Note: the PDK is modified. The flow below ran on IHP SG13G2 with a modified .lib file, in which the cells' delays, pin capacitances and power were randomly rescaled. The results are therefore not those of the original IHP SG13G2. The other PDK files (.lef, .gds, wire RC) are unchanged.

<file path="src/rtl/per_bus_pkg.sv">
// Shared definitions for the peripheral-bus mailbox: register map,
// STATUS / IRQ_EN bit positions, bus FSM states and a small count helper.
package per_bus_pkg;

   localparam logic [1:0] REG_STATUS = 2'd0;
   localparam logic [1:0] REG_DATA   = 2'd1;
   localparam logic [1:0] REG_IRQ_EN = 2'd2;
   localparam logic [1:0] REG_RX_CNT = 2'd3;

   localparam int ST_RX_NONEMPTY  = 0;
   localparam int ST_TX_NOT_FULL  = 1;
   localparam int ST_RX_FULL      = 2;
   localparam int ST_TX_EMPTY     = 3;
   localparam int ST_RX_UNDERFLOW = 4;
   localparam int ST_TX_OVERFLOW  = 5;

   localparam int IE_RX_NONEMPTY = 0;
   localparam int IE_TX_EMPTY    = 1;
   localparam int IE_ERROR       = 2;

   typedef enum logic [1:0] {
      S_IDLE  = 2'd0,
      S_READ  = 2'd1,
      S_WRITE = 2'd2
   } bus_state_e;

   // Occupancy as seen on the 8-bit RX_CNT register (a 256-deep FIFO holds 256).
   function automatic logic [7:0] sat_cnt8(input logic [8:0] cnt);
      return (cnt > 9'd255) ? 8'hFF : cnt[7:0];
   endfunction

endpackage

</file>
<file path="src/rtl/per_bus_mailbox_if.sv">
// Phi2-timed peripheral bus as seen between the bus controller (master)
// and a responder such as the mailbox (slave).
interface per_bus_mailbox_if;
   logic       phi2;
   logic       cs_n;
   logic       read_write;
   logic [5:0] address;
   logic [7:0] data_in;
   logic [7:0] data_out;
   logic       data_oe;

   modport master (
      output phi2, cs_n, read_write, address, data_in,
      input  data_out, data_oe
   );

   modport slave (
      input  phi2, cs_n, read_write, address, data_in,
      output data_out, data_oe
   );
endinterface

</file>
<file path="src/rtl/byte_fifo.sv">
// Byte-wide synchronous FIFO with registered occupancy. A push into a full
// FIFO is accepted when a pop happens in the same cycle.
module byte_fifo #(
   parameter int DEPTH = 16,
   localparam int AW   = $clog2(DEPTH)
) (
   input  logic          i_clk,
   input  logic          i_reset,
   input  logic          i_push,
   input  logic [7:0]    i_din,
   input  logic          i_pop,
   output logic [7:0]    o_dout,
   output logic          o_full,
   output logic          o_empty,
   output logic [AW:0]   o_count
);

   logic [7:0]    r_mem [DEPTH];
   logic [AW-1:0] r_wr_ptr;
   logic [AW-1:0] r_rd_ptr;
   logic [AW:0]   r_count;
   logic          w_push;
   logic          w_pop;

   assign o_full  = (r_count == (AW+1)'(DEPTH));
   assign o_empty = (r_count == '0);
   assign o_count = r_count;
   assign o_dout  = r_mem[r_rd_ptr];
   assign w_pop   = i_pop & ~o_empty;
   assign w_push  = i_push & (~o_full | w_pop);

   // Storage write; contents need no reset because occupancy gates every read.
   always_ff @(posedge i_clk) begin
      if (w_push) begin
         r_mem[r_wr_ptr] <= i_din;
      end
   end

   // Pointers wrap naturally at the power-of-two depth; count tracks push/pop.
   always_ff @(posedge i_clk) begin
      if (i_reset) begin
         r_wr_ptr <= '0;
         r_rd_ptr <= '0;
         r_count  <= '0;
      end else begin
         if (w_push) begin
            r_wr_ptr <= r_wr_ptr + AW'(1);
         end
         if (w_pop) begin
            r_rd_ptr <= r_rd_ptr + AW'(1);
         end
         case ({w_push, w_pop})
            2'b10:   r_count <= r_count + (AW+1)'(1);
            2'b01:   r_count <= r_count - (AW+1)'(1);
            default: r_count <= r_count;
         endcase
      end
   end

endmodule

</file>
<file path="src/rtl/per_bus_mailbox.sv">
// Mailbox responder on the phi2 peripheral bus: synchronises the bus strobes,
// runs the read/write cycle FSM, decodes the 4-register window and drives the
// level interrupt. TX carries host->local bytes, RX local->host bytes.
module per_bus_mailbox
   import per_bus_pkg::*;
#(
   parameter int FIFO_DEPTH  = 16,
   parameter int SYNC_STAGES = 2,
   parameter int WR_SAMPLE   = 20
) (
   input  logic               i_clk,
   input  logic               i_reset,
   per_bus_mailbox_if.slave   io_bus,
   output logic [7:0]         o_tx_data,
   output logic               o_tx_valid,
   input  logic               i_tx_ready,
   input  logic [7:0]         i_rx_data,
   input  logic               i_rx_valid,
   output logic               o_rx_ready,
   output logic               o_irq_n
);

   localparam int CW  = $clog2(FIFO_DEPTH) + 1;
   localparam int WCW = $clog2(WR_SAMPLE + 1) + 1;

   logic [SYNC_STAGES-1:0] r_phi2_sync, r_cs_n_sync, r_rw_sync;
   logic        r_phi2_last;
   logic        w_phi2_s, w_cs_n_s, w_rw_s, w_rise, w_fall;

   bus_state_e  r_state;
   logic [1:0]  r_addr;
   logic [7:0]  r_data_out;
   logic        r_data_oe;
   logic        r_rd_empty;
   logic [WCW-1:0] r_wcnt;
   logic        r_wcap;
   logic [7:0]  r_wdata;

   logic [2:0]  r_irq_en;
   logic        r_underflow, r_overflow, r_irq_n;

   logic [7:0]  w_rx_head, w_rd_value, w_status, w_wr_byte;
   logic        w_rx_full, w_rx_empty, w_tx_full, w_tx_empty;
   logic [CW-1:0] w_rx_count, w_tx_count_unused;
   logic        w_commit_rd, w_commit_wr, w_rx_pop, w_rx_push, w_tx_pop, w_tx_push;
   logic        w_tx_push_req, w_set_uf, w_set_of;
   logic [2:0]  w_irq_src;
   logic        w_unused;

   // Upper address bits only alias the window.
   assign w_unused = ^io_bus.address[5:2];

   // Bring phi2 / cs_n / read_write into the clk domain; reset to the idle-high
   // level so a reset during a high phase cannot fake a rising edge.
   always_ff @(posedge i_clk) begin
      if (i_reset) begin
         r_phi2_sync <= '1;
         r_cs_n_sync <= '1;
         r_rw_sync   <= '1;
         r_phi2_last <= 1'b1;
      end else begin
         r_phi2_sync <= {r_phi2_sync[SYNC_STAGES-2:0], io_bus.phi2};
         r_cs_n_sync <= {r_cs_n_sync[SYNC_STAGES-2:0], io_bus.cs_n};
         r_rw_sync   <= {r_rw_sync[SYNC_STAGES-2:0], io_bus.read_write};
         r_phi2_last <= r_phi2_sync[SYNC_STAGES-1];
      end
   end

   assign w_phi2_s = r_phi2_sync[SYNC_STAGES-1];
   assign w_cs_n_s = r_cs_n_sync[SYNC_STAGES-1];
   assign w_rw_s   = r_rw_sync[SYNC_STAGES-1];
   assign w_rise   = w_phi2_s & ~r_phi2_last;
   assign w_fall   = ~w_phi2_s & r_phi2_last;

   // Bus cycle FSM: latch the access at the rise, present read data or sample
   // write data, and finish the cycle at the fall.
   always_ff @(posedge i_clk) begin
      if (i_reset) begin
         r_state    <= S_IDLE;
         r_addr     <= 2'd0;
         r_data_out <= 8'h00;
         r_data_oe  <= 1'b0;
         r_rd_empty <= 1'b0;
         r_wcnt     <= '0;
         r_wcap     <= 1'b0;
         r_wdata    <= 8'h00;
      end else begin
         case (r_state)
            S_IDLE: begin
               r_data_oe <= 1'b0;
               if (w_rise && !w_cs_n_s) begin
                  r_addr  <= io_bus.address[1:0];
                  r_wcnt  <= WCW'(1);
                  r_wcap  <= 1'b0;
                  r_state <= w_rw_s ? S_READ : S_WRITE;
               end
            end
            S_READ: begin
               if (w_fall) begin
                  r_data_oe <= 1'b0;
                  r_state   <= S_IDLE;
               end else if (!r_data_oe) begin
                  r_data_out <= w_rd_value;
                  r_data_oe  <= 1'b1;
                  r_rd_empty <= w_rx_empty;
               end
            end
            S_WRITE: begin
               if (w_fall) begin
                  r_state <= S_IDLE;
               end else if (!r_wcap) begin
                  if (r_wcnt == WCW'(WR_SAMPLE)) begin
                     r_wdata <= io_bus.data_in;
                     r_wcap  <= 1'b1;
                  end
                  r_wcnt <= r_wcnt + WCW'(1);
               end
            end
            default: r_state <= S_IDLE;
         endcase
      end
   end

   assign io_bus.data_out = r_data_out;
   assign io_bus.data_oe  = r_data_oe;

   // Side effects commit only at the fall of a cycle that actually presented data.
   assign w_commit_rd   = (r_state == S_READ) & w_fall & r_data_oe & (r_addr == REG_DATA);
   assign w_commit_wr   = (r_state == S_WRITE) & w_fall;
   assign w_wr_byte     = r_wcap ? r_wdata : io_bus.data_in;
   assign w_rx_pop      = w_commit_rd & ~r_rd_empty;
   assign w_set_uf      = w_commit_rd & r_rd_empty;
   assign w_tx_pop      = ~w_tx_empty & i_tx_ready;
   assign w_tx_push_req = w_commit_wr & (r_addr == REG_DATA);
   assign w_tx_push     = w_tx_push_req & (~w_tx_full | w_tx_pop);
   assign w_set_of      = w_tx_push_req & w_tx_full & ~w_tx_pop;
   assign o_rx_ready    = ~w_rx_full | w_rx_pop;
   assign w_rx_push     = i_rx_valid & o_rx_ready;
   assign o_tx_valid    = ~w_tx_empty;

   byte_fifo #(.DEPTH(FIFO_DEPTH)) u_tx_fifo (
      .i_clk(i_clk), .i_reset(i_reset),
      .i_push(w_tx_push), .i_din(w_wr_byte), .i_pop(w_tx_pop),
      .o_dout(o_tx_data), .o_full(w_tx_full), .o_empty(w_tx_empty),
      .o_count(w_tx_count_unused)
   );

   byte_fifo #(.DEPTH(FIFO_DEPTH)) u_rx_fifo (
      .i_clk(i_clk), .i_reset(i_reset),
      .i_push(w_rx_push), .i_din(i_rx_data), .i_pop(w_rx_pop),
      .o_dout(w_rx_head), .o_full(w_rx_full), .o_empty(w_rx_empty),
      .o_count(w_rx_count)
   );

   // STATUS image and read-data mux for the register window.
   always_comb begin
      w_status = 8'h00;
      w_status[ST_RX_NONEMPTY]  = ~w_rx_empty;
      w_status[ST_TX_NOT_FULL]  = ~w_tx_full;
      w_status[ST_RX_FULL]      = w_rx_full;
      w_status[ST_TX_EMPTY]     = w_tx_empty;
      w_status[ST_RX_UNDERFLOW] = r_underflow;
      w_status[ST_TX_OVERFLOW]  = r_overflow;
      case (r_addr)
         REG_STATUS: w_rd_value = w_status;
         REG_DATA:   w_rd_value = w_rx_empty ? 8'h00 : w_rx_head;
         REG_IRQ_EN: w_rd_value = {5'b00000, r_irq_en};
         REG_RX_CNT: w_rd_value = sat_cnt8(9'(w_rx_count));
         default:    w_rd_value = 8'h00;
      endcase
   end

   // Interrupt sources in IRQ_EN bit order.
   always_comb begin
      w_irq_src = 3'b000;
      w_irq_src[IE_RX_NONEMPTY] = ~w_rx_empty;
      w_irq_src[IE_TX_EMPTY]    = w_tx_empty;
      w_irq_src[IE_ERROR]       = r_underflow | r_overflow;
   end

   // Control registers, sticky error flags and the registered interrupt line.
   always_ff @(posedge i_clk) begin
      if (i_reset) begin
         r_irq_en    <= 3'b000;
         r_underflow <= 1'b0;
         r_overflow  <= 1'b0;
         r_irq_n     <= 1'b1;
      end else begin
         if (w_commit_wr && (r_addr == REG_IRQ_EN)) begin
            r_irq_en <= w_wr_byte[2:0];
         end
         if (w_commit_wr && (r_addr == REG_RX_CNT)) begin
            r_underflow <= 1'b0;
            r_overflow  <= 1'b0;
         end else begin
            if (w_set_uf) r_underflow <= 1'b1;
            if (w_set_of) r_overflow  <= 1'b1;
         end
         r_irq_n <= ~|(r_irq_en & w_irq_src);
      end
   end

   assign o_irq_n = r_irq_n;

endmodule

</file>
<file path="src/flat_wrapper.sv">
// flat-port wrapper written by rule: the top's interface ports become plain ports
module per_bus_mailbox_flat import per_bus_pkg::*;
#(
   parameter int FIFO_DEPTH  = 16,
   parameter int SYNC_STAGES = 2,
   parameter int WR_SAMPLE   = 20
)
  (i_clk, i_reset, o_tx_data, o_tx_valid, i_tx_ready, i_rx_data, i_rx_valid, o_rx_ready, o_irq_n, io_bus_phi2, io_bus_cs_n, io_bus_read_write, io_bus_address, io_bus_data_in, io_bus_data_out, io_bus_data_oe);
  per_bus_mailbox_if io_bus_i ();
  input  logic i_clk;
  input  logic i_reset;
  output logic [7:0] o_tx_data;
  output logic o_tx_valid;
  input  logic i_tx_ready;
  input  logic [7:0] i_rx_data;
  input  logic i_rx_valid;
  output logic o_rx_ready;
  output logic o_irq_n;
  input wire logic [$bits(io_bus_i.phi2)-1:0] io_bus_phi2;
  input wire logic [$bits(io_bus_i.cs_n)-1:0] io_bus_cs_n;
  input wire logic [$bits(io_bus_i.read_write)-1:0] io_bus_read_write;
  input wire logic [$bits(io_bus_i.address)-1:0] io_bus_address;
  input wire logic [$bits(io_bus_i.data_in)-1:0] io_bus_data_in;
  output wire logic [$bits(io_bus_i.data_out)-1:0] io_bus_data_out;
  output wire logic [$bits(io_bus_i.data_oe)-1:0] io_bus_data_oe;
  assign io_bus_i.phi2 = io_bus_phi2;
  assign io_bus_i.cs_n = io_bus_cs_n;
  assign io_bus_i.read_write = io_bus_read_write;
  assign io_bus_i.address = io_bus_address;
  assign io_bus_i.data_in = io_bus_data_in;
  assign io_bus_data_out = io_bus_i.data_out;
  assign io_bus_data_oe = io_bus_i.data_oe;
  per_bus_mailbox #(.FIFO_DEPTH(FIFO_DEPTH), .SYNC_STAGES(SYNC_STAGES), .WR_SAMPLE(WR_SAMPLE)) u_core (.i_clk(i_clk), .i_reset(i_reset), .io_bus(io_bus_i), .o_tx_data(o_tx_data), .o_tx_valid(o_tx_valid), .i_tx_ready(i_tx_ready), .i_rx_data(i_rx_data), .i_rx_valid(i_rx_valid), .o_rx_ready(o_rx_ready), .o_irq_n(o_irq_n));
endmodule
</file>
<file path="config.mk">
export PLATFORM = ihp-sg13g2
export DESIGN_NAME = per_bus_mailbox_flat
export DESIGN_NICKNAME = d
export VERILOG_FILES = /design/src/rtl/per_bus_pkg.sv /design/src/rtl/per_bus_mailbox_if.sv /design/src/rtl/byte_fifo.sv /design/src/rtl/per_bus_mailbox.sv /design/src/flat_wrapper.sv
export SDC_FILE = /design/constraint.sdc
export NUM_CORES = 1
export LEC_CHECK = 0
export CORE_UTILIZATION = 40
export CTS_CLUSTER_DIAMETER = 100
export CTS_CLUSTER_SIZE = 4
export DETAILED_ROUTE_END_ITERATION = 10
export DONT_BUFFER_PORTS = 1
export LIB_FILES = /design/modified/sg13g2_stdcell_typ_1p20V_25C.lib
export PLACE_DENSITY_LB_ADDON = 0.3
export SETUP_SLACK_MARGIN = 0.02
export SLEW_MARGIN = 5
export SYNTH_ARGS = -nofsm -noshare
export SYNTH_HDL_FRONTEND = slang
export SYNTH_SLANG_ARGS = --single-unit
</file>
<file path="constraint.sdc">
create_clock -name i_clk -period 7.25 [get_ports i_clk]
set_input_delay 0.725 -clock i_clk [delete_from_list [all_inputs] [get_ports i_clk]]
set_output_delay 0.725 -clock i_clk [all_outputs]
set_load 0.05 [all_outputs]
</file>
<file path="ihp-sg13g2_excerpts/config.mk">
# From ihp-sg13g2/config.mk (excerpt)
# A value set with ?= is a default, which the design's own settings replace.
export DONT_USE_CELLS += \
sg13g2_lgcp_1 \
sg13g2_sighold \
sg13g2_slgcp_1 \
sg13g2_dfrbp_2
export IO_PLACER_V ?= Metal2
export IO_PLACER_H ?= Metal3
export MIN_ROUTING_LAYER    ?= Metal2
export MAX_ROUTING_LAYER    ?= Metal5
</file>
<file path="ihp-sg13g2_excerpts/tech.lef">
# From ihp-sg13g2/lef/sg13g2_tech.lef (excerpt)
LAYER Metal1
  TYPE ROUTING ;
  DIRECTION HORIZONTAL ;
  PITCH 0.42 ;
  WIDTH 0.16 ;
END Metal1
LAYER Metal2
  TYPE ROUTING ;
  DIRECTION VERTICAL ;
  PITCH 0.48 ;
  WIDTH 0.20 ;
END Metal2
LAYER Metal3
  TYPE ROUTING ;
  DIRECTION HORIZONTAL ;
  PITCH 0.42 ;
  WIDTH 0.20 ;
END Metal3
LAYER Metal4
  TYPE ROUTING ;
  DIRECTION VERTICAL ;
  PITCH 0.48 ;
  WIDTH 0.20 ;
END Metal4
LAYER Metal5
  TYPE ROUTING ;
  DIRECTION HORIZONTAL ;
  PITCH 0.42 ;
  WIDTH 0.20 ;
END Metal5
# From ihp-sg13g2/lef/sg13g2_stdcell.lef (excerpt)
SITE CoreSite
  CLASS CORE ;
  SIZE 0.48 BY 3.78 ;
END CoreSite
</file>
<file path="ihp-sg13g2_excerpts/setRC.tcl">
# From ihp-sg13g2/setRC.tcl (excerpt)
# kohm/um and pF/um, for estimates until the routed wires are extracted.
set_layer_rc -layer Metal2 -resistance 2.53519E-03 -capacitance 1.69121E-04
set_layer_rc -layer Metal3 -resistance 1.54329E-03 -capacitance 1.82832E-04
set_layer_rc -layer Metal4 -resistance 6.31424E-04 -capacitance 1.66454E-04
set_layer_rc -layer Metal5 -resistance 6.84051E-04 -capacitance 8.57431E-05
set_wire_rc -signal -resistance 2.07259E-03 -capacitance 1.73072E-04
set_wire_rc -clock -resistance 2.48603E-03 -capacitance 1.44812E-04
</file>
<file path="ihp-sg13g2_excerpts/modified/cells.lib">
/* Modified .lib (not the original IHP SG13G2 values) */
/* Excerpt of the modified library that the flow read. Cells: for some kinds of gate, the type with
   the most instances after synthesis (run 1). Some cells of the worst setup path after synthesis
   (run 1) are included. Delay tables are given for some arcs of that path, cut to the rows and
   columns near its slews and loads. Of an arc's conditions, only those that set its delay on the
   path are kept. Further tables are examples, with their first few index points only. Other cells,
   attributes and tables are omitted. */
/* /design/modified/sg13g2_stdcell_typ_1p20V_25C.lib (modified) */
library (sg13g2_stdcell_typ_1p20V_25C) {
  delay_model : table_lookup;
  capacitive_load_unit (1,pf);
  leakage_power_unit : "1pW";
  time_unit : "1ns";
  voltage_unit : "1V";
  nom_voltage : 1.2;
  power_lut_template (POWER_7x7ds1) {
    variable_1 : input_transition_time;
    variable_2 : total_output_net_capacitance;
  }
  lu_table_template (TIMING_DELAY_7x7ds1) {
    variable_1 : input_net_transition;
    variable_2 : total_output_net_capacitance;
  }
  power_lut_template (passive_POWER_7x1ds1) {
    variable_1 : input_transition_time;
  }
  cell (sg13g2_a21oi_1) {
    area : 9.072;
    cell_leakage_power : 45.7908;
    pin (Y) {
      direction : "output";
      function : "!((A1*A2)+B1)";
      max_capacitance : 0.3;
      timing () {
        related_pin : "A1";
        timing_sense : negative_unate;
        timing_type : combinational;
        cell_rise (TIMING_DELAY_7x7ds1) {
          index_1 ("0.0186, 0.0966");
          index_2 ("0.001, 0.0234");
          values ( \
            "0.0633288, 0.241249", \
            "0.0980745, 0.285069" \
          );
        }
      }
    }
    pin (A1) {
      direction : "input";
      capacitance : 0.00415921;
    }
    pin (A2) {
      direction : "input";
      capacitance : 0.0042083;
    }
    pin (B1) {
      direction : "input";
      capacitance : 0.00397204;
    }
  }
  cell (sg13g2_and2_1) {
    area : 9.072;
    cell_leakage_power : 52.2918;
    pin (X) {
      direction : "output";
      function : "(A*B)";
      max_capacitance : 0.3;
      timing () {
        related_pin : "A";
        timing_sense : positive_unate;
        timing_type : combinational;
        cell_rise (TIMING_DELAY_7x7ds1) {
          index_1 ("0.0186, 0.0966");
          index_2 ("0.001, 0.0234");
          values ( \
            "0.0961314, 0.195869", \
            "0.142806, 0.243955" \
          );
        }
      }
    }
    pin (A) {
      direction : "input";
      capacitance : 0.00300022;
    }
    pin (B) {
      direction : "input";
      capacitance : 0.00299262;
    }
  }
  cell (sg13g2_buf_1) {
    area : 7.2576;
    cell_leakage_power : 63.9839;
    pin (X) {
      direction : "output";
      function : "A";
      max_capacitance : 0.3;
    }
    pin (A) {
      direction : "input";
      capacitance : 0.0026708;
    }
  }
  cell (sg13g2_buf_2) {
    area : 9.072;
    pin (X) {
      direction : "output";
      function : "A";
      max_capacitance : 0.6;
      timing () {
        related_pin : "A";
        timing_sense : positive_unate;
        timing_type : combinational;
        cell_rise (TIMING_DELAY_7x7ds1) {
          index_1 ("0.0966, 0.174");
          index_2 ("0.001, 0.0468");
          values ( \
            "0.122496, 0.215787", \
            "0.15423, 0.249462" \
          );
        }
      }
    }
    pin (A) {
      direction : "input";
      capacitance : 0.00309073;
    }
  }
  cell (sg13g2_dfrbpq_1) {
    area : 48.9888;
    cell_leakage_power : 347.151;
    pin (Q) {
      direction : "output";
      function : "IQ";
      max_capacitance : 0.3;
      timing () {
        related_pin : "CLK";
        timing_sense : non_unate;
        timing_type : rising_edge;
        cell_rise (TIMING_DELAY_7x7ds1) {
          index_1 ("0.0186, 0.0966, 0.174");
          index_2 ("0.039, 0.0648");
          values ( \
            "0.399957, 0.50848", \
            "0.457732, 0.565715", \
            "0.496293, 0.60426" \
          );
        }
      }
    }
    pin (CLK) {
      direction : "input";
      capacitance : 0.00268659;
      internal_power () {
        rise_power (passive_POWER_7x1ds1) {
          index_1 ("0.0186, 0.0966");
          values ( \
            "0.0079537, 0.00767556" \
          );
        }
      }
    }
    pin (D) {
      direction : "input";
      capacitance : 0.00137703;
    }
    pin (RESET_B) {
      direction : "input";
      capacitance : 0.00493406;
    }
    ff (IQ,IQN) {
      clear : "RESET_B'";
      clocked_on : "CLK";
      next_state : "D";
    }
  }
  cell (sg13g2_inv_1) {
    area : 5.4432;
    cell_leakage_power : 28.9815;
    pin (Y) {
      direction : "output";
      function : "!(A)";
      max_capacitance : 0.3;
      timing () {
        related_pin : "A";
        timing_sense : negative_unate;
        timing_type : combinational;
        cell_rise (TIMING_DELAY_7x7ds1) {
          index_1 ("0.0186, 0.0966");
          index_2 ("0.001, 0.0234, 0.039");
          values ( \
            "0.0341374, 0.140929, 0.212707", \
            "0.0661234, 0.211449, 0.286088" \
          );
        }
      }
    }
    pin (A) {
      direction : "input";
      capacitance : 0.00389973;
    }
  }
  cell (sg13g2_mux2_1) {
    area : 18.144;
    cell_leakage_power : 93.6088;
    pin (X) {
      direction : "output";
      function : "(!S*A0)+(S*A1)";
      max_capacitance : 0.3;
      timing () {
        related_pin : "S";
        timing_sense : negative_unate;
        timing_type : combinational;
        when : "(A0 * !A1)";
        cell_fall (TIMING_DELAY_7x7ds1) {
          index_1 ("0.0966, 0.174");
          index_2 ("0.001, 0.0234");
          values ( \
            "0.20811, 0.287976", \
            "0.233852, 0.313575" \
          );
        }
      }
      internal_power () {
        related_pin : "S";
        rise_power (POWER_7x7ds1) {
          index_1 ("0.0186, 0.0966, 0.174");
          index_2 ("0.001, 0.0234");
          values ( \
            "0.008986, 0.0093628", \
            "0.00889558, 0.00925326", \
            "0.00886469, 0.00915228" \
          );
        }
      }
    }
    pin (A0) {
      direction : "input";
      capacitance : 0.00297519;
    }
    pin (A1) {
      direction : "input";
      capacitance : 0.00308653;
    }
    pin (S) {
      direction : "input";
      capacitance : 0.00540383;
    }
  }
  cell (sg13g2_nand2_1) {
    area : 7.2576;
    cell_leakage_power : 62.5591;
    pin (Y) {
      direction : "output";
      function : "!(A*B)";
      max_capacitance : 0.3;
    }
    pin (A) {
      direction : "input";
      capacitance : 0.00279935;
    }
    pin (B) {
      direction : "input";
      capacitance : 0.00288878;
    }
  }
  cell (sg13g2_nand3b_1) {
    area : 12.7008;
    pin (Y) {
      direction : "output";
      function : "!(!A_N*B*C)";
      max_capacitance : 0.3;
      timing () {
        related_pin : "B";
        timing_sense : negative_unate;
        timing_type : combinational;
        cell_fall (TIMING_DELAY_7x7ds1) {
          index_1 ("0.174, 0.3294, 0.6408");
          index_2 ("0.001, 0.0234, 0.039");
          values ( \
            "0.101937, 0.267322, 0.366659", \
            "0.126138, 0.323149, 0.430016", \
            "0.159883, 0.413482, 0.537232" \
          );
        }
      }
    }
    pin (A_N) {
      direction : "input";
      capacitance : 0.00215588;
    }
    pin (B) {
      direction : "input";
      capacitance : 0.0028839;
    }
    pin (C) {
      direction : "input";
      capacitance : 0.00290014;
    }
  }
  cell (sg13g2_nor2_1) {
    area : 7.2576;
    cell_leakage_power : 48.9249;
    pin (Y) {
      direction : "output";
      function : "!(A+B)";
      max_capacitance : 0.3;
    }
    pin (A) {
      direction : "input";
      capacitance : 0.00374004;
    }
    pin (B) {
      direction : "input";
      capacitance : 0.00359044;
    }
  }
  cell (sg13g2_nor4_2) {
    area : 21.7728;
    pin (Y) {
      direction : "output";
      function : "!(A+B+C+D)";
      max_capacitance : 0.6;
      timing () {
        related_pin : "C";
        timing_sense : negative_unate;
        timing_type : combinational;
        cell_rise (TIMING_DELAY_7x7ds1) {
          index_1 ("0.0186, 0.0966, 0.174");
          index_2 ("0.001, 0.0468");
          values ( \
            "0.150958, 0.604735", \
            "0.190022, 0.647838", \
            "0.216282, 0.687913" \
          );
        }
      }
    }
    pin (A) {
      direction : "input";
      capacitance : 0.00708342;
    }
    pin (B) {
      direction : "input";
      capacitance : 0.00703211;
    }
    pin (C) {
      direction : "input";
      capacitance : 0.00697663;
    }
    pin (D) {
      direction : "input";
      capacitance : 0.00680678;
    }
  }
  cell (sg13g2_o21ai_1) {
    area : 9.072;
    cell_leakage_power : 81.0496;
    pin (Y) {
      direction : "output";
      function : "!((A1+A2)*B1)";
      max_capacitance : 0.3;
      timing () {
        related_pin : "A2";
        timing_sense : negative_unate;
        timing_type : combinational;
        cell_fall (TIMING_DELAY_7x7ds1) {
          index_1 ("0.3294, 0.6408, 1.263");
          index_2 ("0.001, 0.0234");
          values ( \
            "0.131841, 0.356545", \
            "0.154621, 0.459069", \
            "0.174301, 0.602209" \
          );
        }
      }
      internal_power () {
        related_pin : "B1";
        rise_power (POWER_7x7ds1) {
          index_1 ("0.0186, 0.0966");
          index_2 ("0.001, 0.0234");
          values ( \
            "0.00112199, 0.00146223", \
            "0.00102038, 0.00130586" \
          );
        }
      }
    }
    pin (A1) {
      direction : "input";
      capacitance : 0.0032704;
    }
    pin (A2) {
      direction : "input";
      capacitance : 0.00324038;
    }
    pin (B1) {
      direction : "input";
      capacitance : 0.00311334;
    }
  }
  cell (sg13g2_or2_1) {
    area : 9.072;
    cell_leakage_power : 71.2349;
    pin (X) {
      direction : "output";
      function : "(A+B)";
      max_capacitance : 0.3;
      timing () {
        related_pin : "A";
        timing_sense : positive_unate;
        timing_type : combinational;
        cell_rise (TIMING_DELAY_7x7ds1) {
          index_1 ("0.0186, 0.0966, 0.174");
          index_2 ("0.001, 0.0234");
          values ( \
            "0.0597487, 0.129681", \
            "0.0991422, 0.16963", \
            "0.124547, 0.195956" \
          );
        }
      }
    }
    pin (A) {
      direction : "input";
      capacitance : 0.00244406;
    }
    pin (B) {
      direction : "input";
      capacitance : 0.00227415;
    }
  }
  cell (sg13g2_tiehi) {
    area : 7.2576;
    cell_leakage_power : 44.1302;
    pin (L_HI) {
      direction : "output";
      function : "1";
    }
  }
  cell (sg13g2_xor2_1) {
    area : 14.5152;
    cell_leakage_power : 118.283;
    pin (X) {
      direction : "output";
      function : "(A^B)";
      max_capacitance : 0.3;
      timing () {
        related_pin : "A";
        timing_sense : non_unate;
        timing_type : combinational;
        cell_rise (TIMING_DELAY_7x7ds1) {
          index_1 ("0.0186, 0.0966, 0.174");
          index_2 ("0.001, 0.0234, 0.039");
          values ( \
            "0.0610752, 0.198294, 0.292274", \
            "0.0908332, 0.232718, 0.327004", \
            "0.109044, 0.261695, 0.356771" \
          );
        }
      }
    }
    pin (A) {
      direction : "input";
      capacitance : 0.00586018;
    }
    pin (B) {
      direction : "input";
      capacitance : 0.00523832;
    }
  }
}
</file>
The following results are with the modified .lib, not the original.
# [Cells and area after synthesis (run 1), for the excerpt's cell types]
[synth_cell_usage] cell_type="dfrbpq_1" n=332 area_um2=16264.3
[synth_cell_usage] cell_type="nand2_1" n=163 area_um2=1183.0
[synth_cell_usage] cell_type="o21ai_1" n=151 area_um2=1369.9
[synth_cell_usage] cell_type="mux2_1" n=146 area_um2=2649.0
[synth_cell_usage] cell_type="buf_1" n=116 area_um2=841.9
[synth_cell_usage] cell_type="a21oi_1" n=48 area_um2=435.5
[synth_cell_usage] cell_type="nor2_1" n=45 area_um2=326.6
[synth_cell_usage] cell_type="inv_1" n=25 area_um2=136.1
[synth_cell_usage] cell_type="buf_2" n=16 area_um2=145.2
[synth_cell_usage] cell_type="or2_1" n=14 area_um2=127.0
[synth_cell_usage] cell_type="and2_1" n=13 area_um2=117.9
[synth_cell_usage] cell_type="xor2_1" n=8 area_um2=116.1
[synth_cell_usage] cell_type="nand3b_1" n=8 area_um2=101.6
[synth_cell_usage] cell_type="nor4_2" n=6 area_um2=130.6
[synth_cell_usage] cell_type="tiehi" n=1 area_um2=7.3
[synth_cell_usage] cell_type="other types (17)" n=229 area_um2=4559.4
[synth_cell_usage] cell_type="total" n=1321 area_um2=28511.3

# [Cell delays on the worst setup path before layout (run 1)]
# OpenSTA, ideal clock, no wires.
[synth_launch] kind="register to register" launch_clk_at_ns=0.0000
[synth_path_arcs] cell_type="dfrbpq_1" arc="CLK -> Q" edge_in_out="rise -> rise" input_transition_ns=0.0000 fanout=5 load_cap_pF=0.0622 arc_delay_ns=0.4838
[synth_path_arcs] cell_type="nand3b_1" arc="B -> Y" edge_in_out="rise -> fall" input_transition_ns=0.3904 fanout=3 load_cap_pF=0.0123 arc_delay_ns=0.2378
[synth_path_arcs] cell_type="nor4_2" arc="D -> Y" edge_in_out="fall -> rise" input_transition_ns=0.1778 fanout=9 load_cap_pF=0.0287 arc_delay_ns=0.4622
[synth_path_arcs] cell_type="o21ai_1" arc="A2 -> Y" edge_in_out="rise -> fall" input_transition_ns=0.5053 fanout=3 load_cap_pF=0.0115 arc_delay_ns=0.2707
[synth_path_arcs] cell_type="buf_4" arc="A -> X" edge_in_out="fall -> fall" input_transition_ns=0.2000 fanout=10 load_cap_pF=0.0404 arc_delay_ns=0.2088
[synth_path_arcs] cell_type="nor4_2" arc="C -> Y" edge_in_out="fall -> rise" input_transition_ns=0.0668 fanout=1 load_cap_pF=0.0031 arc_delay_ns=0.1965
[synth_path_arcs] cell_type="buf_2" arc="A -> X" edge_in_out="rise -> rise" input_transition_ns=0.1616 fanout=8 load_cap_pF=0.0436 arc_delay_ns=0.2375
[synth_path_arcs] cell_type="mux2_1" arc="S -> X" edge_in_out="rise -> fall" input_transition_ns=0.1305 fanout=1 load_cap_pF=0.0014 arc_delay_ns=0.2208
[synth_path_end] arrival_ns=2.3179 t_required_ns=7.0606 slack_ns=4.7427

The following results are with the modified .lib, not the original.
==> results of run 1 <==
-- routing by layer --
layer	global-route usage [%]	part of all wire, %
Metal5	0	0
Metal4	0.0327	1.6
Metal3	10.7	41
Metal2	17.9	57
-- cell type report --
type                            instances  area [µm²]
Multi-Input combinational cell        825       11000
Timing Repair Buffer                   91         660
Fill cell                            3737       34900
Sequential cell                       332       16300
Clock buffer                          113        5100
Tie cell                              332        2410
Inverter                               25         136
-- worst paths after layout --
check,startpoint,end,slack [ps],cells after the start
hold reg to reg,u_core.r_rw_sync[0],u_core.r_rw_sync[1],400,1
setup / recovery,flip-flop,o_tx_data[3],3350,4
hold / removal,i_reset,u_core.r_wdata[7],210,1
setup reg to reg,u_core.io_bus.data_oe,u_core.u_rx_fifo.r_mem[9][1],3410,5
-- worst max-delay path, stage by stage (launching register included) --
cell	delay, ps
sg13g2_dfrbpq_1	640
sg13g2_buf_1	530
sg13g2_buf_1	540
sg13g2_mux4_1	440
sg13g2_mux4_1	420
-- synth_stat cells, drive strengths merged --
| library cell | count | area share, % |
|---|---|---|
| mux4 | 76 | 10 |
| or3 | 2 | 0.089 |
| tiehi | 1 | 0.025 |
| a221oi | 10 | 0.51 |
| and4 | 2 | 0.10 |
| nor2b | 25 | 0.80 |
| nor2 | 45 | 1.1 |
| nand3b | 8 | 0.36 |
| a22oi | 6 | 0.23 |
| a21oi | 48 | 1.5 |
| mux2 | 146 | 9.3 |
| nor3 | 18 | 0.57 |
| and3 | 3 | 0.13 |
| nand4 | 30 | 1.1 |
| buf | 138 | 3.8 |
| and2 | 13 | 0.41 |
| nand2 | 163 | 4.1 |
| nand3 | 23 | 0.73 |
| or2 | 14 | 0.45 |
| dfrbpq | 332 | 57 |
| nand2b | 7 | 0.22 |
| xnor2 | 4 | 0.20 |
| nor4 | 12 | 0.69 |
| inv | 25 | 0.48 |
| xor2 | 8 | 0.41 |
| a21o | 4 | 0.18 |
| or4 | 7 | 0.36 |
| o21ai | 151 | 4.8 |
-- power breakdown --
group | switching (W) | internal (W)
logic | 0.000103 | 0.000118
clock network | 0.000835 | 0.00215
registers | 0.0000388 | 0.00186
total | 0.000977 | 0.00413
-- kinds of logic (layout without fill, tap and decap cells) --
group / count (synthesis) / after routing / synth area share, %
AND/OR/NAND/NOR: 372 / 372 / 11.3
flip-flops: 332 / 332 / 57.0
multiplexers: 222 / 222 / 19.4
AO/OA/AOI/OAI: 219 / 219 / 7.25
buffers and inverters: 163 / 229 / 4.28
XOR/XNOR: 12 / 12 / 0.611
other: 1 / 332 / 0.0255
-- sequential cells by signal (all words and copies together), names as in the netlist, 2 cells and up, named ones only --
| register | cells |
|---|---|
| u_core.u_rx_fifo.r_mem | 128 |
| u_core.u_tx_fifo.r_mem | 128 |
| u_core.io_bus.data_out | 8 |
| u_core.r_wdata | 8 |
| u_core.r_wcnt | 6 |
| u_core.u_rx_fifo.o_count | 5 |
| u_core.u_tx_fifo.o_count | 5 |
| u_core.u_rx_fifo.r_rd_ptr | 4 |
| u_core.u_rx_fifo.r_wr_ptr | 4 |
| u_core.u_tx_fifo.r_rd_ptr | 4 |
| u_core.u_tx_fifo.r_wr_ptr | 4 |
| u_core.r_irq_en | 3 |
| u_core.r_addr | 2 |
| u_core.r_cs_n_sync | 2 |
| u_core.r_phi2_sync | 2 |
| u_core.r_rw_sync | 2 |
| u_core.r_state | 2 |
-- stage by stage --
step / hold slack (ps) / util (%) / power (W)
final: 207 / 50.5 / 0.00511
after global routing: 171 / 50.5 / 0.00524
after CTS: 189 / 50.5 / 0.00513
after detailed placement: 390 / 43.3 / 0.00213
after global placement: 384 / 43.3 / 0.00213
after floorplan: 381 / - / 0.00210
==> flow_results.xml, run 1 <==
<?xml version="1.0" encoding="UTF-8"?>
<metrics>
  <group name="run_status">
    <metric name="outcome" unit="">finished with violations</metric>
    <metric name="failed_checks" unit="">max-fanout violations</metric>
  </group>
  <group name="worst_setup_path">
    <metric name="cp_max_fo" unit="">8</metric>
    <metric name="worstPathRequired" unit="ps">6520</metric>
    <metric name="path_class" unit="">reg -&gt; out</metric>
    <metric name="worst_setup_path_start_kind" unit="">flip-flop</metric>
    <metric name="crit_path_end_kind" unit="">primary output</metric>
    <metric name="cp.arrival" unit="ps">3170</metric>
  </group>
  <group name="timing">
    <metric name="max_freq" unit="GHz">0.257</metric>
    <metric name="pins_over_their_fanout_limit" unit="">1</metric>
    <metric name="setup_slack" unit="ps">3350</metric>
    <metric name="slew_viol_final" unit="">0</metric>
    <metric name="finalSetupViolCount" unit="">0</metric>
    <metric name="setup_repair_after_global_routing_missed_its_margin" unit="">false</metric>
    <metric name="max_slew.worst_pin.slew" unit="ps">1860</metric>
    <metric name="finalCriticalPeriod" unit="ps">3900</metric>
    <metric name="finalHoldViolCount" unit="">0</metric>
    <metric name="share_of_the_clock_period_used_by_the_worst_path" unit="%">53.7</metric>
    <metric name="setup_total_negative_slack" unit="ps">0</metric>
    <metric name="maxSlewHeadroom" unit="%">25.8</metric>
    <metric name="skew" unit="ps">13.2</metric>
  </group>
  <group name="drt">
    <metric name="route.layer.metal2.wl" unit="µm">27400</metric>
    <metric name="detailroute.wirelength.metal4" unit="µm">758</metric>
    <metric name="drc_errors" unit="">0</metric>
    <metric name="wl_per_cell" unit="µm">27.9</metric>
    <metric name="drt-total-wl" unit="µm">47900</metric>
    <metric name="route.detailed.vias_per_inst" unit="">5.98</metric>
    <metric name="final_antenna_net_count" unit="">0</metric>
    <metric name="drt_first_iter_violations" unit="">445</metric>
    <metric name="drt_pass1_iterations" unit="">4</metric>
    <metric name="detailroute.wirelength.metal3" unit="µm">19800</metric>
    <metric name="vias" unit="">10277</metric>
  </group>
  <group name="die">
    <metric name="die_x" unit="µm">302</metric>
    <metric name="floorplan.rows" unit="">70</metric>
    <metric name="floorplan.initialDensity" unit="%">40.4</metric>
    <metric name="well_tap_count" unit="">0</metric>
    <metric name="fp.dieH" unit="µm">302</metric>
    <metric name="fp.coreArea" unit="µm²">70500</metric>
    <metric name="count_of_boundary_i_o_pins" unit="">49</metric>
    <metric name="fp.dieArea" unit="µm²">91200</metric>
  </group>
  <group name="yosys">
    <metric name="synth.ff_latch_count" unit="">332</metric>
    <metric name="synthesis.area" unit="µm²">28500</metric>
    <metric name="syn_area_per_cell" unit="µm²">21.6</metric>
    <metric name="synth.distinct_cells" unit="">32</metric>
    <metric name="synth_seq_area_share" unit="%">57.0</metric>
    <metric name="ys_warn_count" unit="">1</metric>
    <metric name="cell_count_after_synthesis" unit="">1321</metric>
  </group>
  <group name="placement">
    <metric name="portBuffers" unit="">0</metric>
    <metric name="dp_hpwl" unit="µm">33500</metric>
    <metric name="place.detailed.instances" unit="">1605</metric>
    <metric name="post_dp_cell_area" unit="µm²">30500</metric>
    <metric name="placement.setup.worst_slack" unit="ps">3410</metric>
    <metric name="place.gp.congestion" unit="">0.447</metric>
  </group>
  <group name="clock_tree">
    <metric name="worst_setup_hold_path_clk_slew" unit="ps">30</metric>
    <metric name="cts-htree-levels" unit="">4</metric>
    <metric name="cts_setup_buffers" unit="">0</metric>
    <metric name="clock_tree.buffer_depth" unit="">3</metric>
    <metric name="cts.root.buffer_cell" unit="">sg13g2_buf_8</metric>
    <metric name="cts_resized" unit="">0</metric>
    <metric name="cts_buffers" unit="">100</metric>
    <metric name="tritoncts_num_sinks" unit="">332</metric>
    <metric name="cts_tree" unit="">built</metric>
    <metric name="clk_latency" unit="ps">600</metric>
    <metric name="cts.hold.buffers_added" unit="">0</metric>
  </group>
  <group name="min_path">
    <metric name="min_path_type" unit="">in -&gt; reg</metric>
  </group>
  <group name="job">
    <metric name="timing.max_cap.violations" unit="">0</metric>
  </group>
  <group name="final_layout">
    <metric name="drive_gt1_share" unit="%">6.93</metric>
    <metric name="final_instance_area" unit="µm²">35600</metric>
    <metric name="final_cells" unit="">1718</metric>
    <metric name="finish.net_count" unit="">1736</metric>
    <metric name="layout_common_cells" unit="">sg13g2_dfrbpq_1 (332), sg13g2_tiehi (332), sg13g2_nand2_1 (163)</metric>
    <metric name="num_antenna_cells" unit="">0</metric>
    <metric name="areaGrowthSynthToFinish" unit="%">24.8</metric>
  </group>
  <group name="grt">
    <metric name="number_of_global_route_vias_before_repair" unit="">10993</metric>
    <metric name="number_of_antenna_violations_at_the_first_check_in_global_routing" unit="">0</metric>
    <metric name="largest_net_degree_at_the_start_of_global_routing" unit="">80</metric>
    <metric name="grt.total_usage" unit="%">6.99</metric>
    <metric name="grt_pass1_wl" unit="µm">75200</metric>
    <metric name="grt_overflow_total" unit="">0</metric>
  </group>
  <group name="power">
    <metric name="power.density" unit="nW/µm²">143</metric>
    <metric name="cellLeakagePower" unit="nW">1780</metric>
    <metric name="vdd_ir_drop_max" unit="V">0.00295</metric>
  </group>
</metrics>
(Power assumes the default switching activity.)
==> inputs of run 2 (changes only) <==
Clock period 7.25 ns to 3.35 ns, I/O delays scaled along.
The following results are with the modified .lib, not the original.
==> flow_results.xml, run 2 (synthesized netlist as in run 1, its figures left out) <==
<?xml version="1.0" encoding="UTF-8"?>
<metrics>
  <group name="grt">
    <metric name="grt.total_usage" unit="%">7.27</metric>
    <metric name="number_of_antenna_violations_at_the_first_check_in_global_routing" unit="">0</metric>
    <metric name="grt_overflow_total" unit="">0</metric>
    <metric name="number_of_global_route_vias_before_repair" unit="">11215</metric>
    <metric name="grt_pass1_wl" unit="µm">78000</metric>
    <metric name="largest_net_degree_at_the_start_of_global_routing" unit="">78</metric>
  </group>
  <group name="worst_setup_path">
    <metric name="worst_setup_path_start_kind" unit="">flip-flop</metric>
    <metric name="setup.reg_to_reg.worst_slack" unit="ps">430</metric>
    <metric name="worstSetupPathDepth" unit="">4</metric>
    <metric name="r2r.worst_path.cells" unit="">7</metric>
    <metric name="cp.arrival" unit="ps">2630</metric>
    <metric name="worstPathRequired" unit="ps">3010</metric>
    <metric name="cell_with_the_biggest_individual_delay_on_the_critical_path" unit="">sg13g2_dfrbpq_1</metric>
    <metric name="worst_r2r_endpoint" unit="">u_core.u_tx_fifo.r_mem[9][4]</metric>
    <metric name="worst_setup_ep" unit="">o_tx_data[0]</metric>
    <metric name="path_class" unit="">reg -&gt; out</metric>
    <metric name="crit_path_end_kind" unit="">primary output</metric>
    <metric name="cpMostUsedCell" unit="">sg13g2_mux4_1</metric>
    <metric name="crit_chain" unit="">buf_2 -&gt; buf_1 -&gt; mux4_1 -&gt; mux4_1</metric>
    <metric name="worst_r2r_startpoint" unit="">u_core.r_phi2_last</metric>
    <metric name="critical_path.max_stage_delay" unit="ps">580</metric>
    <metric name="path_delay_family" unit="">multiplexers</metric>
    <metric name="critical_path_buf_inv_count" unit="">2</metric>
    <metric name="cp_max_fo" unit="">8</metric>
  </group>
  <group name="clock_tree">
    <metric name="cts-htree-levels" unit="">4</metric>
    <metric name="clock_tree.buffer_depth" unit="">3</metric>
    <metric name="cts_setup_buffers" unit="">0</metric>
    <metric name="cts_tree" unit="">built</metric>
    <metric name="worst_setup_hold_path_clk_slew" unit="ps">30</metric>
    <metric name="cts.root.buffer_cell" unit="">sg13g2_buf_8</metric>
    <metric name="tritoncts_num_sinks" unit="">332</metric>
    <metric name="cts_buffers" unit="">100</metric>
    <metric name="clk_latency" unit="ps">600</metric>
  </group>
  <group name="final_layout">
    <metric name="final_instance_area" unit="µm²">36400</metric>
    <metric name="finish.net_count" unit="">1814</metric>
    <metric name="reg.largest.list" unit="">u_core.u_rx_fifo.r_mem: 128 flops, u_core.u_tx_fifo.r_mem: 128 flops</metric>
    <metric name="layout_common_cells" unit="">sg13g2_dfrbpq_1 (332), sg13g2_tiehi (332), sg13g2_nand2_1 (163)</metric>
    <metric name="num_antenna_cells" unit="">0</metric>
    <metric name="areaGrowthSynthToFinish" unit="%">27.7</metric>
    <metric name="utilization" unit="%">51.6</metric>
    <metric name="drive_gt1_share" unit="%">7.24</metric>
  </group>
  <group name="timing">
    <metric name="max_slew.worst_pin.slew" unit="ps">1060</metric>
    <metric name="setup_repair_after_global_routing_missed_its_margin" unit="">false</metric>
    <metric name="finalSetupViolCount" unit="">0</metric>
    <metric name="skew" unit="ps">9.55</metric>
    <metric name="maxSlewHeadroom" unit="%">57.6</metric>
    <metric name="setup_total_negative_slack" unit="ps">0</metric>
    <metric name="finalHoldViolCount" unit="">0</metric>
    <metric name="share_of_the_clock_period_used_by_the_worst_path" unit="%">88.6</metric>
    <metric name="finalCriticalPeriod" unit="ps">2970</metric>
    <metric name="slew_viol_final" unit="">0</metric>
    <metric name="max_freq" unit="GHz">0.337</metric>
    <metric name="pins_over_their_fanout_limit" unit="">1</metric>
  </group>
  <group name="die">
    <metric name="fp.dieArea" unit="µm²">91200</metric>
    <metric name="die_x" unit="µm">302</metric>
    <metric name="count_of_boundary_i_o_pins" unit="">49</metric>
    <metric name="floorplan.initialDensity" unit="%">40.4</metric>
    <metric name="well_tap_count" unit="">0</metric>
    <metric name="floorplan.rows" unit="">70</metric>
    <metric name="fp.dieH" unit="µm">302</metric>
    <metric name="fp.coreArea" unit="µm²">70500</metric>
  </group>
  <group name="run_status">
    <metric name="failed_checks" unit="">max-fanout violations</metric>
    <metric name="outcome" unit="">finished with violations</metric>
  </group>
  <group name="drt">
    <metric name="final_antenna_net_count" unit="">0</metric>
    <metric name="route.detailed.vias_per_inst" unit="">6.01</metric>
    <metric name="drt_pass1_iterations" unit="">4</metric>
    <metric name="drt_first_iter_violations" unit="">447</metric>
    <metric name="drt-total-wl" unit="µm">50800</metric>
    <metric name="vias" unit="">10787</metric>
    <metric name="wl_per_cell" unit="µm">28.3</metric>
    <metric name="drc_errors" unit="">0</metric>
  </group>
  <group name="power">
    <metric name="cellLeakagePower" unit="nW">1750</metric>
    <metric name="vdd_ir_drop_max" unit="V">0.0176</metric>
    <metric name="power.density" unit="nW/µm²">306</metric>
  </group>
  <group name="placement">
    <metric name="place.gp.congestion" unit="">0.446</metric>
    <metric name="portBuffers" unit="">0</metric>
    <metric name="post_dp_cell_area" unit="µm²">30700</metric>
    <metric name="dp_hpwl" unit="µm">34100</metric>
  </group>
  <group name="min_path">
    <metric name="min_path_type" unit="">in -&gt; reg</metric>
  </group>
  <group name="job">
    <metric name="timing.max_cap.violations" unit="">0</metric>
  </group>
</metrics>
==> run 2: cell count changes in the layout (fill, tap and decap cells not counted) <==
cell,delta
sg13g2_buf_1,+42
sg13g2_buf_2,+11
sg13g2_dlygate4sd3_1,+25
==> run 2: repair_timing <==
action,CTS,global route
endpoints found under the hold margin,204,0
hold buffers,25,0
gates resized for setup,0,0
==> run 2: final cells by class <==
cell class                 instances  area (µm²)
sequential                       332       16300
clock buffer                     113        5100
tie                              332        2410
fill                            3716       34100
multi-input combinational        825       11000
timing repair buffer             169        1470
inverter                          25         136
==> run 2: routing by layer <==
metal   up-vias  wire length, µm  global-route usage (%)
Metal4        2              995                  0.0468
Metal5        -               11                       0
Metal1     5668                -                       -
Metal2     4967            28900                    18.7
Metal3      150            20800                    11.1
==> run 2: tightest hold or removal path: stages <==
cell	delay (ps)
sg13g2_nand4_1	40
sg13g2_a21o_1	140
sg13g2_a21oi_1	70
==> run 2: how the worst min path moves through the flow <==
stage | from | to | slack (ps) | depth (start not counted)
finish | i_tx_ready | u_core.u_tx_fifo.o_count[3] | 50 | 3
global route | i_tx_ready | u_core.u_tx_fifo.o_count[3] | 0.03 | 3
CTS | i_tx_ready | u_core.u_tx_fifo.o_count[3] | 20 | 3
detailed placement | u_core.r_rw_sync[0] | u_core.r_rw_sync[1] | 390 | 1
global placement | u_core.r_rw_sync[0] | u_core.r_rw_sync[1] | 380 | 1
floorplan | u_core.r_cs_n_sync[0] | u_core.r_cs_n_sync[1] | 380 | 1
==> run 2: power by group <==
group	switching, W	internal (W)	total (W)
combinational	0.000256	0.000278	0.000533
sequential	0.0000831	0.00403	0.00411
clock	0.00183	0.00465	0.00648
==> run 2: stage by stage <==
stage / total power (W) / hold WS (ps) / std cells / setup slack [ps]
finish: 0.0111 / 45.7 / 1796 / 382
global route: 0.0114 / 0.0279 / 1796 / 148
detailed placement: 0.00462 / 387 / 1626 / 487
CTS: 0.0112 / 19.0 / 1764 / 302
global placement: 0.00461 / 384 / 1626 / 511
floorplan: 0.00454 / 381 / 1652 / 843
==> inputs of run 3 (changes only) <==
Settings changed: CORE_ASPECT_RATIO set to 0.8.
The following results are with the modified .lib, not the original.
==> flow_results.xml, run 3 (synthesized netlist as in run 1, its figures left out) <==
<?xml version="1.0" encoding="UTF-8"?>
<metrics>
  <group name="run_status">
    <metric name="outcome" unit="">finished with violations</metric>
    <metric name="failed_checks" unit="">max-fanout violations</metric>
  </group>
  <group name="final_layout">
    <metric name="layout_common_cells" unit="">sg13g2_dfrbpq_1 (332), sg13g2_tiehi (332), sg13g2_nand2_1 (163)</metric>
    <metric name="finish.net_count" unit="">1803</metric>
    <metric name="reg.largest.list" unit="">u_core.u_rx_fifo.r_mem: 128 flops, u_core.u_tx_fifo.r_mem: 128 flops</metric>
    <metric name="final_cells" unit="">1785</metric>
    <metric name="areaGrowthSynthToFinish" unit="%">27.8</metric>
    <metric name="final-seq-area" unit="µm²">16300</metric>
    <metric name="multi_input_comb_area" unit="µm²">11000</metric>
    <metric name="layout.filler_cells" unit="">3636</metric>
    <metric name="num_antenna_cells" unit="">0</metric>
    <metric name="drive_gt1_share" unit="%">7.23</metric>
  </group>
  <group name="grt">
    <metric name="grt.metal4_usage" unit="%">0.0323</metric>
    <metric name="grt_overflow_total" unit="">0</metric>
    <metric name="number_of_global_route_vias_before_repair" unit="">11212</metric>
    <metric name="grt_pass1_wl" unit="µm">79600</metric>
    <metric name="gr-max-usage-layer" unit="">Metal2</metric>
    <metric name="grtUsagemetal3" unit="%">12.7</metric>
    <metric name="groute.layer.metal2.usage" unit="%">17.5</metric>
    <metric name="grt.total_usage" unit="%">7.44</metric>
    <metric name="number_of_antenna_violations_at_the_first_check_in_global_routing" unit="">0</metric>
    <metric name="largest_net_degree_at_the_start_of_global_routing" unit="">42</metric>
  </group>
  <group name="power">
    <metric name="vdd_ir_drop_max" unit="V">0.00811</metric>
    <metric name="power.density" unit="nW/µm²">305</metric>
    <metric name="cellLeakagePower" unit="nW">1730</metric>
  </group>
  <group name="die">
    <metric name="well_tap_count" unit="">0</metric>
    <metric name="die_x" unit="µm">333</metric>
    <metric name="count_of_boundary_i_o_pins" unit="">49</metric>
    <metric name="floorplan.rows" unit="">62</metric>
    <metric name="fp.coreArea" unit="µm²">69900</metric>
    <metric name="fp.dieArea" unit="µm²">91300</metric>
    <metric name="floorplan.initialDensity" unit="%">40.8</metric>
    <metric name="fp.dieH" unit="µm">274</metric>
  </group>
  <group name="clock_tree">
    <metric name="cts_resized" unit="">0</metric>
    <metric name="cts_buffers" unit="">100</metric>
    <metric name="tritoncts_num_sinks" unit="">332</metric>
    <metric name="cts_setup_buffers" unit="">0</metric>
    <metric name="clock_tree.buffer_depth" unit="">3</metric>
    <metric name="cts-htree-levels" unit="">4</metric>
    <metric name="worst_setup_hold_path_clk_slew" unit="ps">30</metric>
    <metric name="cts.root.buffer_cell" unit="">sg13g2_buf_16</metric>
    <metric name="cts_tree" unit="">built</metric>
    <metric name="clk_latency" unit="ps">470</metric>
  </group>
  <group name="placement">
    <metric name="place.gp.congestion" unit="">0.441</metric>
    <metric name="place.detailed.instances" unit="">1631</metric>
    <metric name="dp_hpwl" unit="µm">35000</metric>
    <metric name="portBuffers" unit="">0</metric>
  </group>
  <group name="worst_setup_path">
    <metric name="cp_max_fo" unit="">8</metric>
    <metric name="worstPathRequired" unit="ps">3590</metric>
    <metric name="path_class" unit="">reg -&gt; reg</metric>
    <metric name="cp.arrival" unit="ps">3240</metric>
    <metric name="crit_path_end_kind" unit="">flip-flop</metric>
    <metric name="worst_setup_path_start_kind" unit="">flip-flop</metric>
  </group>
  <group name="drt">
    <metric name="final_antenna_net_count" unit="">0</metric>
    <metric name="drc_errors" unit="">0</metric>
    <metric name="vias" unit="">10752</metric>
    <metric name="drt_pass1_iterations" unit="">5</metric>
    <metric name="drt-total-wl" unit="µm">52300</metric>
    <metric name="drt_first_iter_violations" unit="">545</metric>
    <metric name="route.detailed.vias_per_inst" unit="">6.02</metric>
    <metric name="wl_per_cell" unit="µm">29.3</metric>
  </group>
  <group name="timing">
    <metric name="slew_viol_final" unit="">0</metric>
    <metric name="finalHoldViolCount" unit="">0</metric>
    <metric name="max_freq" unit="GHz">0.334</metric>
    <metric name="finalCriticalPeriod" unit="ps">3000</metric>
    <metric name="finalSetupViolCount" unit="">0</metric>
    <metric name="setup_repair_after_global_routing_missed_its_margin" unit="">false</metric>
    <metric name="maxSlewHeadroom" unit="%">63.8</metric>
    <metric name="skew" unit="ps">13.2</metric>
    <metric name="setup_total_negative_slack" unit="ps">0</metric>
    <metric name="pins_over_their_fanout_limit" unit="">1</metric>
    <metric name="worst_hold_check_slack" unit="ps">37.0</metric>
    <metric name="max_slew.worst_pin.slew" unit="ps">908</metric>
    <metric name="share_of_the_clock_period_used_by_the_worst_path" unit="%">89.5</metric>
  </group>
  <group name="min_path">
    <metric name="min_path_type" unit="">in -&gt; reg</metric>
  </group>
  <group name="job">
    <metric name="timing.max_cap.violations" unit="">0</metric>
  </group>
</metrics>
run 3: changes by cell type in the layout (fill, tap and decap cells not counted):
cell	change
sg13g2_dlygate4sd3_1	+6
sg13g2_buf_16	+1
sg13g2_buf_1	-16
sg13g2_buf_4	+2
sg13g2_buf_2	-4
run 3: cell type report:
class	instances	share of cell area, %
Clock buffer	113	14.1
Inverter	25	0.374
Multi-Input combinational cell	825	30.3
Sequential cell	332	44.6
Tie cell	332	6.61
Timing Repair Buffer	158	4.04
run 3: repair_timing:
action	CTS	global route
endpoints found under the hold margin	66	4
setup endpoints to repair	0	0
hold buffers	27	4
run 3: worst paths after layout:
kind                                                     end  cells after the start  slack, ps                  start
worst max-delay path            u_core.u_tx_fifo.r_mem[7][7]                      8        350  u_core.r_phi2_sync[1]
worst min-delay path            u_core.u_rx_fifo.r_mem[5][6]                      1         40           i_rx_data[6]
worst max register to register  u_core.u_tx_fifo.r_mem[7][7]                      8        350  u_core.r_phi2_sync[1]
worst min register to register           u_core.r_rw_sync[1]                      1        390    u_core.r_rw_sync[0]
run 3: stage by stage:
| step | instance area (µm²) | worst slack (ps) | power, W | util (%) |
|---|---|---|---|---|
| final | 36400 | 352 | 0.0111 | 52.1 |
| after global routing | 36400 | 27.8 | 0.0114 | 52.1 |
| after CTS | 36300 | 314 | 0.0111 | 51.9 |
| after detailed placement | 30700 | 325 | 0.00462 | 44.0 |
| after global placement | 30700 | 333 | 0.00461 | 44.0 |
| after floorplan | 30900 | 843 | 0.00454 | - |
run 3: metal layers:
layer   routed length (µm)  part of all wire [%]
Metal2               27400                    52
Metal5                  16                 0.031
Metal3               24100                    46
Metal4                 810                   1.5
run 3: worst max-delay path: stages, from the launching register on:
cell and delay [ps]:
sg13g2_dfrbpq_1 300, sg13g2_nand2b_1 260, sg13g2_buf_1 240, sg13g2_nor3_1 300, sg13g2_buf_1 310, sg13g2_buf_1 240, sg13g2_nand4_1 590, sg13g2_buf_1 350
sg13g2_o21ai_1 180
run 3: power by group:
part           switching (W)  total, W  internal (W)
Sequential         0.0000829   0.00411       0.00403
Combinational       0.000241  0.000518      0.000277
Clock                0.00180   0.00647       0.00466
